`config.mk`:
```
export PLATFORM = ihp-sg13g2
export DESIGN_NAME = spi_mult_master
export DESIGN_NICKNAME = d
export VERILOG_FILES = /design/src/rtl/spi_mult_master.sv
export SDC_FILE = /design/constraint.sdc
export NUM_CORES = 1
export LEC_CHECK = 0
export BUFFER_PORTS_ARGS = -buffer_cell sg13g2_buf_2
export CAP_MARGIN = 10
export CELL_PAD_IN_SITES_DETAIL_PLACEMENT = 1
export CELL_PAD_IN_SITES_GLOBAL_PLACEMENT = 2
export CORE_MARGIN = 20
export CORE_UTILIZATION = 42
export CTS_CLUSTER_DIAMETER = 80
export DETAILED_ROUTE_END_ITERATION = 8
export PLACE_DENSITY = 0.92
export SYNTH_ARGS = -nofsm -noshare
export SYNTH_HDL_FRONTEND = slang
export SYNTH_SLANG_ARGS = --single-unit
```
`constraint.sdc`:
```
create_clock -name clk -period 1.84 [get_ports clk]
set_input_delay 0.368 -clock clk [delete_from_list [all_inputs] [get_ports clk]]
set_output_delay 0.368 -clock clk [all_outputs]
set_load 0.05 [all_outputs]
```
`src/rtl/spi_mult_master.sv`:
```
`default_nettype none
// ============================================================================
//  Module   : spi_mult_master
//  Purpose  : Host-side SPI controller for the multiplier peripheral. Sends
//             the operand byte {b,a} MSB first, idles for a fixed number of
//             clocks while the peripheral multiplies, then reads the 8-bit
//             product back.
//  Revision : 1.0 - initial release
// ============================================================================
module spi_mult_master #(
  parameter int CLKDIV      = 8,   // SCLK half-period in clk cycles (>= 2)
  parameter int WAIT_CYCLES = 16   // SCLK-low gap between write and read (>= 1)
) (
  input  logic       clk,
  input  logic       reset,
  input  logic       start,
  input  logic [3:0] a,
  input  logic [3:0] b,
  input  logic       miso,
  output logic       sclk,
  output logic       cs,
  output logic       mosi,
  output logic [7:0] result,
  output logic       busy,
  output logic       done
);

  localparam int c_div_w  = $clog2(CLKDIV);
  localparam int c_wait_w = (WAIT_CYCLES > 1) ? $clog2(WAIT_CYCLES) : 1;
  localparam logic [c_div_w-1:0]  c_div_last  = c_div_w'(CLKDIV - 1);
  localparam logic [c_wait_w-1:0] c_wait_last = c_wait_w'(WAIT_CYCLES - 1);

  typedef enum logic [2:0] {
    S_IDLE   = 3'd0,
    S_SETUP  = 3'd1,
    S_WRITE  = 3'd2,
    S_WAIT   = 3'd3,
    S_READ   = 3'd4,
    S_FINISH = 3'd5
  } state_t;

  state_t                r_state;
  logic [c_div_w-1:0]    r_div_cnt;
  logic [2:0]            r_bit_cnt;
  logic [c_wait_w-1:0]   r_wait_cnt;
  logic [7:0]            r_tx;
  logic [7:0]            r_rx;

  logic w_div_last;

  // Last clk of the current SCLK half-period (or of the setup interval)
  assign w_div_last = (r_div_cnt == c_div_last);

  // Transfer sequencer: state, counters, shift registers and all outputs
  always_ff @(posedge clk) begin
    if (reset) begin
      r_state    <= S_IDLE;
      r_div_cnt  <= '0;
      r_bit_cnt  <= '0;
      r_wait_cnt <= '0;
      r_tx       <= '0;
      r_rx       <= '0;
      sclk       <= 1'b0;
      cs         <= 1'b1;
      mosi       <= 1'b0;
      result     <= '0;
      busy       <= 1'b0;
      done       <= 1'b0;
    end else begin
      done <= 1'b0;
      case (r_state)
        S_IDLE: begin
          cs   <= 1'b1;
          sclk <= 1'b0;
          if (start) begin
            // Operands are captured here only; later input changes are ignored
            r_tx      <= {b, a};
            mosi      <= b[3];
            cs        <= 1'b0;
            busy      <= 1'b1;
            r_div_cnt <= '0;
            r_state   <= S_SETUP;
          end
        end

        S_SETUP: begin
          if (w_div_last) begin
            r_div_cnt <= '0;
            r_bit_cnt <= '0;
            r_state   <= S_WRITE;
          end else begin
            r_div_cnt <= r_div_cnt + 1'b1;
          end
        end

        S_WRITE, S_READ: begin
          if (!w_div_last) begin
            r_div_cnt <= r_div_cnt + 1'b1;
          end else begin
            r_div_cnt <= '0;
            if (!sclk) begin
              sclk <= 1'b1;
            end else begin
              // End of a high phase: SCLK falls, data moves on this edge
              sclk <= 1'b0;
              if (r_state == S_READ) begin
                r_rx <= {r_rx[6:0], miso};
              end
              if (r_bit_cnt == 3'd7) begin
                if (r_state == S_WRITE) begin
                  mosi       <= 1'b0;
                  r_wait_cnt <= '0;
                  r_state    <= S_WAIT;
                end else begin
                  result  <= {r_rx[6:0], miso};
                  done    <= 1'b1;
                  busy    <= 1'b0;
                  r_state <= S_FINISH;
                end
              end else begin
                r_bit_cnt <= r_bit_cnt + 1'b1;
                if (r_state == S_WRITE) begin
                  r_tx <= {r_tx[6:0], 1'b0};
                  mosi <= r_tx[6];
                end
              end
            end
          end
        end

        S_WAIT: begin
          if (r_wait_cnt == c_wait_last) begin
            r_div_cnt <= '0;
            r_bit_cnt <= '0;
            r_state   <= S_READ;
          end else begin
            r_wait_cnt <= r_wait_cnt + 1'b1;
          end
        end

        S_FINISH: begin
          // Deselect; a new start is accepted from the following cycle
          cs      <= 1'b1;
          r_state <= S_IDLE;
        end

        default: begin
          r_state <= S_IDLE;
        end
      endcase
    end
  end

endmodule
`default_nettype wire

```
=== Word-level counts from Yosys, hierarchy flattened ===
Index checks and enable logic that the tools add are counted.

* Add/subtract/negate cells: 3
* Eq/ne operators: 18
* Multiplexer cells: 48
* Bitwise gates (word level): 5
* Reductions and logical operators: 19

{| class="wikitable"
|+ Operators by type and width
! operator !! count
|-
| two-way mux 3 bit || 14
|-
| two-way mux 7 bit || 5
|-
| AND reduction 6 bit || 5
|-
| two-way mux 4 bit || 5
|-
| != test 2 bit (second input constant) || 10
|-
| one-hot mux 3 bit (3 select lines) || 2
|-
| two-way mux 1 bit || 15
|-
| one-hot mux 7 bit (2 select lines) || 1
|-
| equality test 3 bit (second input constant) || 4
|-
| one-hot mux 3 bit (4 select lines) || 1
|-
| AND reduction 5 bit || 2
|-
| one-hot mux 1 bit (2 select lines) || 4
|-
| one-hot mux 4 bit (2 select lines) || 1
|-
| adder 3 x 1 -> 3 bit (second input constant) || 2
|-
| equality test 3 x 2 -> 1 bit (second input constant) || 2
|-
| nonzero test 2 bit || 3
|-
| nonzero test 3 bit || 2
|-
| NOT 1 bit || 5
|-
| OR reduction 5 bit || 1
|-
| adder 4 x 1 -> 4 bit (second input constant) || 1
|-
| equality test 4 bit (second input constant) || 1
|-
| AND reduction 4 bit || 1
|-
| equality test 3 x 1 -> 1 bit (second input constant) || 1
|-
| zero test 3 bit || 1
|-
| other kinds (4) || 4
|}

* Register bits: 40
* Output and inout bits: 13
* Word-level logic and storage cells: 105

=== Logic depth before layout (Yosys ltp) ===
Gate-level depths: netlist of run 1.

* Depth after elaboration: 6
* Gate-level depth with buffers: 7
* Mapped depth without buffers: 4

=== Worst setup path before layout of run 1 ===
OpenSTA, ideal clock, no wires.

* Kind: register to register
* Start point: reg sclk
* End point: reg r_rx[0]
* Library setup time: 0.117 ns
* Data arrival time: 1.071 ns
* Slack: 0.652 ns
* Stages on the path, launching flop included: 7
* Buffers on the path: 2
* Cell sequence: dfrbpq_1 > and4_1 > buf_2 > nand3_1 > buf_2 > mux2_1 > and2_1

* Cells in the longest elaborated chain, start to end: 1

{| class="wikitable"
|+ Ends and longest elaborated chain
! what !! line !! text
|-
| start, declared || 20 || <nowiki>output logic sclk,</nowiki>
|-
| start signal, assigned || 63 || <nowiki>sclk <= 1'b0;</nowiki>
|-
| start signal, assigned || 74 || <nowiki>sclk <= 1'b0;</nowiki>
|-
| start signal, assigned || 102 || <nowiki>sclk <= 1'b1;</nowiki>
|-
| AND reduction 4 bit (no source line) || -- ||
|-
| end signal, assigned || 107 || <nowiki>r_rx <= {r_rx[6:0], miso};</nowiki>
|-
| end, declared || 47 || <nowiki>logic [7:0] r_rx;</nowiki>
|}

Every way passes these cells.
A chain may end at the register's enable or synchronous reset.

=== Final worst setup path of run 1 ===
* Start point: reg r_div_cnt[1]
* End point: reg r_rx[3]

* Cells in the longest elaborated chain, start to end: 2

{| class="wikitable"
|+ Ends and longest elaborated chain
! what !! line !! text
|-
| start, declared || 43 || <nowiki>logic [c_div_w-1:0] r_div_cnt;</nowiki>
|-
| start signal, assigned || 92 || <nowiki>r_div_cnt <= r_div_cnt + 1'b1;</nowiki>
|-
| start signal, assigned || 98 || <nowiki>r_div_cnt <= r_div_cnt + 1'b1;</nowiki>
|-
| equality test 3 bit || 52 || <nowiki>assign w_div_last = (r_div_cnt == c_div_last);</nowiki>
|-
| AND reduction 4 bit (no source line) || -- ||
|}

Every way passes these cells.

==> results by stage, run 1 <==
Synthesis:
- The netlist area before placement is approximately 4000 sq um.
- A synthesized cell averages about 16 sq um.
- The number of different library cells used by synthesis comes to 27.
- The instance count of the mapped netlist is about 260.
- In this run, synthesis produced a sequential element count of 40.
- The total of warnings raised by yosys is 1.
- The most used flip-flop cell after synthesis is dfrbpq_1.
- The fraction of the yosys area taken by sequential cells is 48.5%.

Global route:
- Global routing used 6.01% of the available tracks across all layers.
- The number of global-route vias before repair is ~2000.
- The number of antenna violations at the first check in global routing was 0.
- The pin count of the biggest net entering global routing is 9.
- The first global-routing pass estimated between 10 and 15 mm of wire.
- The global-route congestion overflow total is 0.

Drt:
- Dividing the detail-routed via count by the number of cells gives around 6.0.
- After detailed routing, the wire length on Metal2 is roughly 4.7 mm.
- The post-route DRC violation count is 0.
- The remaining antenna violation count is 0.
- The starting DRC count in detailed routing is between 100 and 150.
- The routed design uses roughly 160 microns of Metal4 wire.
- Wires add up to about 8.1 mm.
- The routed length per instance is roughly 25 microns.
- The Metal3 wirelength from detailed routing is roughly 3.2 mm.
- The length of the first detailed-routing pass in iterations is 4.
- The total number of vias is between 1500 and 2000.

CTS:
- Counting the buffers created by CTS gives 9.
- The cell at the root of the clock tree is buf_4.
- The number of instances resized during post-cts repair is 0.
- Counting along the longest clock path gives a buffer depth of 2.
- The number of hold buffers added after CTS is 0.
- TritonCTS built the clock tree.
- The clock-pin slew reported for the worst setup and hold paths after clock tree synthesis is around 0.04 ns.
- The number of setup buffers added after CTS is 0.
- The clock reaches the later pin of the worst-skew pair after between 0.2 and 0.25 ns.
- For this design, the sink count on the clock tree is 40.
- The H-tree level count is 3.

Placed design:
- The post-placement worst setup slack is between 0.5 and 0.6 ns.
- The placed instances occupy a cell area of roughly 4500 sq um.
- The global placement routability congestion is ~0.5.
- The count of input and output buffers is 24.
- The HPWL reported at the end of detailed placement is between 6 and 7 mm.

Die:
- The I/O pin count is 25.
- In this run the horizontal extent of the chip is 138 microns.
- The number of cell rows is 25.
- The number of tap instances is 0.
- The full die area is ~19000 sq um.
- From bottom edge to top edge, the die measures 138 microns.
- The area of the core is between 9000 and 10000 sq um.
- Once the floorplan was initialized, standard cells occupied between 40% and 50% of the core.

Worst setup path:
- The critical path capture point type is a flip-flop.
- The worst setup path category is reg2reg.
- The capture instance of the worst register-to-register path is r_rx[3].
- The startpoint type of the worst setup path is a flip-flop.
- STA puts the critical path data required time at about 1.9 ns.
- The origin of the critical flop-to-flop path is r_div_cnt[1].
- Counting cells, the worst reg-to-reg path comes to 4.
- STA puts the critical path data arrival time at 1.42 ns.
- For flop-to-flop paths, the worst setup slack is 0.52 ns.
- Of all nets on the critical path, the largest fanout is 7.

Hold path:
- The worst hold path begins at result[5].
- Counting instances, the worst hold path has a depth of 2.
- The worst hold path class is reg2reg.
- The endpoint with the worst hold slack is result[5].

STA:
- Setup repair after global routing left no endpoint under its margin.
- The worst max-slew margin expressed relative to the limit is 83.2%.
- The setup slack of the critical path after layout is approximately 0.52 ns.
- The count of final max-slew check failures is 0.
- Setup violations remaining at the end of the flow were counted as 0.
- The number of max-fanout violations in the final report is 0.
- The actual transition at the worst max-transition pin is ~0.42 ns.
- The total negative setup slack is 0 ns.
- The final critical delay including setup and external delays is between 1 and 1.5 ns.
- The share of the clock period used by the worst path after layout is between 70 and 80%.
- The worst-case clock skew is 0.00530 ns.
- The maximum frequency from static timing analysis is approximately 760 MHz.
- The final-report hold violation count is 0.

Job:
- Max-cap violations in this run came to 0.

Pwr:
- Across the VDD grid, the largest voltage drop is a little over 2 mV.
- The total power is 1680 uW.
- The power density over the cells is between 300 and 400 nW/um^2.
- The analysis attributes to cell leakage a power of 0.272 uW.

Cells and area:
- The repair_antennas step left the layout with diodes totalling 0.
- Once layout is complete, the utilization of the core stands at roughly half.
- The number of filler cells placed in the layout is about 670.
- After routing the design area is approximately 4600 sq um.
- The area added between synthesis and finish is 13.9%.
- In the final layout, the share of cells above drive strength 1 is around a tenth.
- In the final design database the tool counted about 340 nets.

Outcome:
- The run finished with clean final reports.
==> cell type report <==
class | instances | area, sq um | share of cell area [%]
sequential | 40 | 1960 | 42.6
multi-input combinational | 180 | 1770 | 38.4
timing repair buffer | 44 | 363 | 7.89
tie | 40 | 290 | 6.31
clock buffer | 9 | 131 | 2.84
inverter | 16 | 87.1 | 1.89
==> how the worst max path moves through the flow <==
| stage | start | to | slack, ns | depth (start not counted) |
|---|---|---|---|---|
| final | r_div_cnt[1] | r_rx[3] | 0.52 | 4 |
| after global routing | r_div_cnt[1] | result[3] | 0.44 | 6 |
| after CTS | r_div_cnt[1] | r_rx[3] | 0.52 | 4 |
| after detailed placement | start | r_tx[1] | 0.52 | 5 |
| after global placement | r_div_cnt[1] | result[0] | 0.57 | 6 |
| after floorplan | sclk | r_rx[0] | 0.65 | 6 |
==> layout by cell type, fill, tap and decap left out <==
master,instances
a221oi_1,12
a21oi_1,21
nor4_1,1
nand4_1,7
buf_1,20
nor2_1,17
o21ai_1,29
dfrbpq_1,40
tiehi,40
nand2b_1,3
and3_1,3
buf_2,24
xor2_1,1
and4_1,2
a21o_1,1
nor3_1,12
xnor2_1,1
nor2b_1,3
buf_4,9
nand3_1,12
nand2_1,28
nor4_2,1
or2_1,5
mux2_1,9
inv_1,16
a22oi_1,3
and2_1,9
==> layer usage <==
| layer | track usage [%] | part of all wire, % |
|---|---|---|
| Metal5 | 0 | 0 |
| Metal4 | 0 | 1.9 |
| Metal3 | 8.06 | 40 |
| Metal2 | 17.2 | 58 |
==> worst max-delay path, cell delays in order, from the launching register on <==
cell	delay (ns)
dfrbpq_1	0.24
and4_1	0.27
nand3_1	0.37
mux2_1	0.22
and2_1	0.09
==> synthesized netlist by cell type (4+ instances only) <==
cell      instances  share of area, %
a21oi_1          21               4.7
a221oi_1         12               4.3
and2_1            9               2.0
buf_1            13               2.3
buf_8             4               2.3
dfrbpq_1         40                49
inv_1            16               2.2
mux2_1            9               4.0
nand2_1          28               5.0
nand3_1          12               2.7
nand4_1           7               1.9
nor2_1           17               3.1
nor3_1           12               2.7
o21ai_1          29               6.5
or2_1             5               1.1
==> sequential cells by signal (all words and copies together), names as in the netlist <==
name        count
result          8
r_rx            7
r_tx            7
r_wait_cnt      4
r_bit_cnt       3
r_div_cnt       3
r_state         3
busy            1
cs              1
done            1
mosi            1
sclk            1
==> logic make-up after synthesis <==
logic type	count (synthesis)	synth area share, %
buf+inv	36	7.51
compound gates	66	16.7
mux	9	4.05
xor+xnor	2	0.719
flops	40	48.5
other cells	1	0.180
simple gates	103	22.3
==> where the power goes <==
part / internal (uW) / switching, uW
sequential: 1190 / 9.50
combinational: 31.9 / 68.2
clock: 179 / 194
total: 1410 / 271
==> through the flow <==
| step | hold slack (ns) | instances |
|---|---|---|
| after floorplan | 0.273 | 296 |
| after global placement | 0.290 | 320 |
| after detailed placement | 0.292 | 320 |
| after CTS | 0.304 | 329 |
| after global routing | 0.303 | 329 |
| final | 0.298 | 329 |
Note: power is estimated with default switching activity, not from simulation.
==> run 2: changes to the inputs <==
- CORE_UTILIZATION: 42 -> 35
- PLACE_DENSITY: 0.92 -> 0.82
- clock period: 1.84 -> 1.1 ns (I/O delays scaled with it)
==> results by stage, run 2 (same netlist as run 1, synthesis figures left out) <==
Worst setup path:
- Measured in cells, the most critical reg-to-reg path has a length of 6.
- Data on the critical path is required at its endpoint by 1.20 ns.
- The worst register-to-register path begins at r_state[1].
- In this design, the stage delay of the slowest critical-path cell is ~0.22 ns.
- The critical path capture point type is a flip-flop.
- Traced cell by cell, the critical path runs through buf_2 -> or2_1 -> nor4_2 -> buf_8 -> nand2_1 -> a21oi_1.
- Across all register-to-register paths, the minimum setup slack is a little under 0.06 ns.
- The largest fanout on the critical path is 8.
- The capture instance of the worst register-to-register path is result[3].
- The worst path arrival time is around 1.1 ns.
- The startpoint type of the worst setup path is a flip-flop.
- The cell at the slowest stage of the critical path is dfrbpq_2.
- By startpoint and endpoint, the worst setup path is classified as reg2reg.

Die:
- The die is around 150 microns tall.
- The area of the core is around 11000 sq um.
- After floorplanning, the core was divided into 27 placement rows.
- The die covers 21700 sq um.
- The I/O pin count is 25.
- The number of tap instances is 0.
- The initial standard-cell utilization of the core is between 30% and 40%.
- In this run the horizontal extent of the chip is around 150 microns.

Cells and area:
- The antenna cell count is 0.
- The final cell count without fillers is about 360.
- In the layout the commonest cells are tiehi (40), buf_1 (37), dfrbpq_1 (34), buf_2 (33), o21ai_1 (29).
- result holds more flip-flops than any other register.
- The final non-filler cell area is about 4900 sq um.
- The utilization after layout is 45.2%.
- The flip-flop count of the largest register after layout is 8.
- In the final layout, the registers with the most flip-flops are result (8), r_rx (7), r_tx (7).
- The area of the multi-input gates is between 1500 and 2000 sq um.
- At the end of the flow, the number of nets in the layout was roughly 370.
- The area added between synthesis and finish is 22.2%.
- In the final layout, the share of cells above drive strength 1 is ~17%.
- Counting the fill cells in the layout gives between 700 and 800.
- The combined flip-flop and latch cell area is around 2000 sq um.
- Leaving out fill and tap cells, the most frequent cell in the layout is tiehi.

STA:
- The final setup violation count is 0.
- The worst-case clock skew is about 0.0092 ns.
- For the pin with the worst max-slew slack, the measured transition is a little over 0.2 ns.
- The number of max-fanout violations in the final report is 0.
- The maximum frequency from static timing analysis is between 900 and 1000 MHz.
- After layout, the minimum clock period comes to approximately 1.0 ns.
- The worst max-slew margin expressed relative to the limit is between 90% and 100%.
- The share of the clock period used by the worst path after layout is 94.6%.
- The count of final max-slew check failures is 0.
- The final-report hold violation count is 0.
- Setup repair after global routing could not meet its margin everywhere.
- The setup slack of the critical path after layout is 0.0596 ns.

Global route:
- Entering global routing, the biggest net connects 9 pins.
- The number of global-route vias before repair is 2148.
- The number of antenna violations at the first check in global routing was 0.
- The first global-routing pass estimated around 13 mm of wire.
- The overall fraction of global-route tracks in use is under 10%.
- The global-route congestion overflow total is 0.

CTS:
- The H-tree was split into 3 levels.
- The total clock buffers created by CTS is 9.
- After clock tree synthesis, the clock-pin slew on the worst setup and hold paths is 0.04 ns.
- TritonCTS built the clock tree.
- The clock net in this run drives a total of 40 sinks.
- The insertion delay of the later-clocked pin in the worst-skew pair is about 0.23 ns.
- The number of buffers on the longest clock path is 2.
- The root buffer cell chosen for the clock tree is buf_4.

Hold path:
- For hold timing, the worst endpoint is result[0].
- The worst hold path passes through 3 cells.
- The min-delay analysis places its worst path in the category in2reg.
- The worst hold path begins at miso.

Drt:
- The wire length after detailed routing is 8.45 mm.
- The routed design uses ~3.7 mm of Metal3 wire.
- Wire segments on Metal4 add up to 172 microns in the final route.
- The remaining antenna violation count is 0.
- The detailed router finished its first iteration with slightly above 100 violations.
- Dividing the detail-routed wire length by the instance count gives ~23 microns.
- In the routed layout, each cell is associated on average with a via count of around 5.7.
- The wire length on Metal2 is about 4.6 mm.
- In the routed design, unresolved DRC markers number 0.
- Before antenna repair, the detailed router went through 4 iterations.
- The total number of vias is about 2100.

Placed design:
- The cell area after placement is approximately 4600 sq um.
- The post-placement worst setup slack is 0.00215 ns.
- In this run, placement finished with an instance count of about 340.
- The global placement routability congestion is ~0.48.
- The HPWL reported at the end of detailed placement is about 6.4 mm.
- The count of buffers added on input and output ports is 24.

Pwr:
- For this design the static power due to leakage is between 0.3 and 0.4 uW.
- The maximum vdd ir drop is 5.92 mV.
- Power spread over the standard cell area amounts to around 600 nW/um^2.
- The total power is 2930 uW.

Outcome:
- The run finished with clean final reports.

Job:
- The count of max-cap constraint violations is 0.
## run 2: changes by cell type in the layout (fill, tap and decap cells not counted), moves of 2 or more
| cell | before | now |
|---|---|---|
| buf_1 | 20 | 37 |
| buf_2 | 24 | 33 |
| buf_4 | 9 | 14 |
| dfrbpq_1 | 40 | 34 |
| dfrbpq_2 | 0 | 6 |
| nor2_1 | 17 | 15 |
| nor2_2 | 0 | 2 |
## run 2: cell type report
cell class                      instances  share of cell area, %
Inverter                               16                   1.77
Timing Repair Buffer                   69                   12.4
Tie cell                               40                   5.88
Clock buffer                           16                   3.68
Sequential cell                        40                   39.9
Multi-Input combinational cell        180                   36.3
## run 2: worst max path at each step
stage	start	endpoint	slack, ns	cells past startpoint
after floorplan	sclk	r_rx[0]	0.008	6
after global placement	r_div_cnt[1]	r_tx[4]	0.02	4
after detailed placement	sclk	r_tx[1]	0.002	4
after CTS	r_div_cnt[1]	r_bit_cnt[1]	0.009	5
after global routing	r_state[2]	r_tx[5]	-0.03	5
final	r_state[1]	result[3]	0.06	6
## run 2: power by group
group,internal (uW),switching [uW],total (uW)
sequential,2000,14.7,2010
clock,372,363,735
combinational,61.5,115,176
## run 2: repair_timing
item                                    CTS  global route
endpoints found under the setup margin    8            28
endpoints found under the hold margin     0             0
pin swaps                                 0             7
gates resized for setup                   2            15
hold buffers                              0             0
setup buffers                             0             6
## run 2: through the flow
| step | setup TNS (ns) | hold WS (ns) |
|---|---|---|
| after floorplan | 0 | 0.273 |
| after global placement | 0 | 0.290 |
| after detailed placement | 0 | 0.293 |
| after CTS | 0 | 0.171 |
| after global routing | -0.0391 | 0.159 |
| final | 0 | 0.178 |
## run 2: critical path: cells and delay by family, from the launching register on
| kind | cells | cell delay [ns] |
|---|---|---|
| buffers and inverters | 2 | 0.24 |
| DFF | 1 | 0.22 |
| AOI/OAI and AO/OA | 1 | 0.08 |
| and+or+nand+nor | 3 | 0.37 |
## run 2: routing by layer
metal | track usage, % | vias up | part of all wire (%)
Metal5 | 0 | - | 0
Metal4 | 0 | 0 | 2.0
Metal3 | 8.82 | 28 | 43
Metal2 | 13.6 | 946 | 55
Metal1 | - | 1094 | -
==> run 3: changes to the inputs <==
- SETUP_SLACK_MARGIN: unset -> 0.3
==> results by stage, run 3 (same netlist as run 1, synthesis figures left out) <==
STA:
- The final critical delay including setup and external delays is around 1.1 ns.
- Measured against its own limit, the worst slew margin works out to between 90% and 100%.
- The count of final max-slew check failures is 0.
- Setup repair after global routing could not meet its margin everywhere.
- The final-report hold violation count is 0.
- The share of the clock period used by the worst path after layout is 101%.
- Setup slack on the critical path of the routed design comes to -0.0144 ns.
- Static timing analysis puts the maximum clock frequency at approximately 900 MHz.
- Setup violations remaining at the end of the flow were counted as 1.
- The worst-case clock skew is approximately 0.009 ns.
- The number of max-fanout violations in the final report is 0.
- At the pin with the least slew margin, the transition time is around 0.22 ns.

Cells and area:
- Leaving out fill and tap cells, the most frequent cells in the layout are buf_1 (44), tiehi (40), o21ai_1 (29), buf_8 (29), buf_2 (27).
- The area of the multi-input gates is ~1900 sq um.
- 0 antenna diodes ended up in the layout.
- The top register by number of flip-flops is result.
- The flip-flop count of the largest register after layout is 8.
- The proportion of layout cells with a drive suffix above 1 is roughly 33%.
- From synthesis to final layout, the design area changed by 44.6%.
- The layout has ~740 filler cells.
- The combined flip-flop and latch cell area is 2000 sq um.
- The net count of the finished layout is 400.
- The largest registers in the layout are result (8), r_rx (7), r_tx (7).
- Leaving out fill and tap cells, the most frequent cell in the layout is buf_1.

Pwr:
- The internal power of the cells totals 2480 uW.
- The combinational share of power is 8.1%.
- For this design the static power due to leakage is between 0.3 and 0.4 uW.
- The clock power share is between 20% and 30%.
- Power comes to about 3000 uW.
- Of the total power, registers draw around 67%.
- The maximum vdd ir drop is roughly 9.1 mV.
- The power density over the cells is about 520 nW/um^2.
- The switching power as a share of total power is 17.4%.
- The switching power is 525 uW.

Hold path:
- Counting instances, the worst hold path has a depth of 2.
- The path with the worst hold slack has its endpoint at sclk.
- The beginning of the worst hold path is reset.
- The worst hold path class is in2reg.

Worst setup path:
- The signal on the critical path passes through buf_1 -> buf_8 -> nand4_1 -> buf_2 -> nor4_2 -> buf_8 -> nand2_1 -> a21oi_1.
- In this run the register-to-register setup slack is -0.01 ns.
- The most frequent cell on the critical path is buf_8.
- The capture instance of the worst register-to-register path is result[5].
- In this design, the largest share of critical-path delay is due to buffers and inverters.
- The critical path capture point type is a flip-flop.
- Data arrives at the worst endpoint at between 1 and 1.5 ns.
- The largest fanout on the critical path is 8.
- The origin of the critical flop-to-flop path is r_div_cnt[1].
- The critical path contains buffers and inverters numbering 4 combined.
- STA classifies the critical path startpoint as a flip-flop.
- The worst register-to-register path has a depth of 8.
- The critical path's largest stage delay is ~0.19 ns.
- The critical path in this run is classified as reg2reg.
- The data required time of the critical path is about 1.2 ns.
- The cell at the slowest stage of the critical path is dfrbpq_2.

Outcome:
- The checks that failed: setup timing.
- The flow ran to the end, but the final reports show violations.

CTS:
- In this run the clock root is driven by a buf_4.
- The H-tree level count is 3.
- The insertion delay of the later-clocked pin in the worst-skew pair is between 0.2 and 0.25 ns.
- The number of buffers on the longest clock path is 2.
- Buffers inserted to repair hold after CTS numbered 0.
- The clock-pin slew reported for the worst setup and hold paths after clock tree synthesis is approximately 0.04 ns.
- TritonCTS built the clock tree.
- The CTS sink count is 40.
- TritonCTS created 9 clock buffers.

Drt:
- The wire length after detailed routing is just over 10 mm.
- Once detail routing completed, the nets flagged for antenna violations numbered 0.
- For this run, design rule violations remaining after detail routing come to 0.
- The first detailed-routing pass ran for 4 iterations.
- In this run, the number of DRC markers left after iteration 0 of detailed routing was 131.
- Detailed routing inserted a total of 2299 vias.
- Using the TritonRoute via totals, the vias-per-cell ratio works out to roughly 5.8.
- Dividing the detail-routed wire length by the instance count gives 25.9 microns.

Global route:
- The number of global-route vias before repair is ~2300.
- Global routing used under 10% of the available tracks.
- The global-route congestion overflow total is 0.
- The first global-routing pass estimated ~15 mm of wire.
- Entering global routing, the biggest net connects 9 pins.
- The number of antenna violations at the first check in global routing came to 0.

Die:
- The die is ~150 microns wide.
- The die covers about 22000 sq um.
- The floorplan has 27 rows.
- The total area inside the core boundary comes to 10900 sq um.
- The initial standard-cell utilization of the core is 37.0%.
- The die boundary height is 147 microns.
- The I/O pin count is 25.
- The number of tap instances is 0.

Placed design:
- Routability-driven placement finished with a final weighted congestion of 0.476.
- The count of input and output buffers is 24.
- Prior to clock tree synthesis, the placed netlist has a worst setup slack of -0.0249 ns.
- Once detailed placement completed, the half-perimeter wirelength came to 6.48 mm.

Job:
- The count of max-cap constraint violations is 0.
## run 3: changes by cell type in the layout (fill, tap and decap cells not counted), sizes merged
cell / delta
buf: +32
## run 3: repair_timing
item,4_1_cts,5_1_grt
setup buffers,22,14
resized for setup,65,56
endpoints found under the setup margin,50,53
pin swaps,19,27
endpoints found under the hold margin,0,0
## run 3: layout make-up
cell class | count | share of cell area, %
multi-input cells | 180 | 32.9
flip-flops and latches | 40 | 34.2
repair buffers | 101 | 23.0
tie cells | 40 | 4.97
clock buffers | 16 | 3.11
inverters | 16 | 1.80
## run 3: stage by stage
step / utilization (%) / cells / instance area (sq um) / setup TNS (ns) / hold WS (ns)
3_5_place_dp: 43.1 / 341 / 4710 / -0.0249 / 0.292
4_1_cts: 49.3 / 379 / 5390 / 0 / 0.153
2_1_floorplan: - / 296 / 4370 / 0 / 0.279
6_report: 53.4 / 393 / 5840 / -0.0144 / 0.158
3_3_place_gp: 43.1 / 341 / 4710 / 0 / 0.288
5_1_grt: 53.4 / 393 / 5840 / -1.05 / 0.149
## run 3: routing by layer
metal   up-vias  global-route usage, %  wire length [microns]
Metal1     1160                      -                      -
Metal2     1051                   15.9                   5740
Metal3       88                   8.56                   3890
Metal4        0                 0.0856                    555
Metal5        -                      0                      0
## run 3: how the worst max path moves through the flow
stage                  from            to  slack [ns]  cells past startpoint
2_1_floorplan    r_state[1]  r_bit_cnt[1]        0.03                      6
3_3_place_gp   r_div_cnt[1]    r_state[0]        0.04                      6
3_5_place_dp     r_state[0]  r_bit_cnt[1]       -0.02                      4
4_1_cts        r_div_cnt[2]     result[5]        0.05                      6
5_1_grt        r_div_cnt[1]     result[5]       -0.12                      8
6_report       r_div_cnt[1]     result[5]       -0.01                      8
## run 3: power groups by stage
stage / registers [uW] / clock network [uW] / logic (uW)
final: 2020 / 744 / 243
after global routing: 2020 / 821 / 264
after CTS: 2020 / 766 / 208
after detailed placement: 2040 / 0 / 170
after global placement: 2040 / 0 / 168
after floorplan: 2050 / 0 / 107
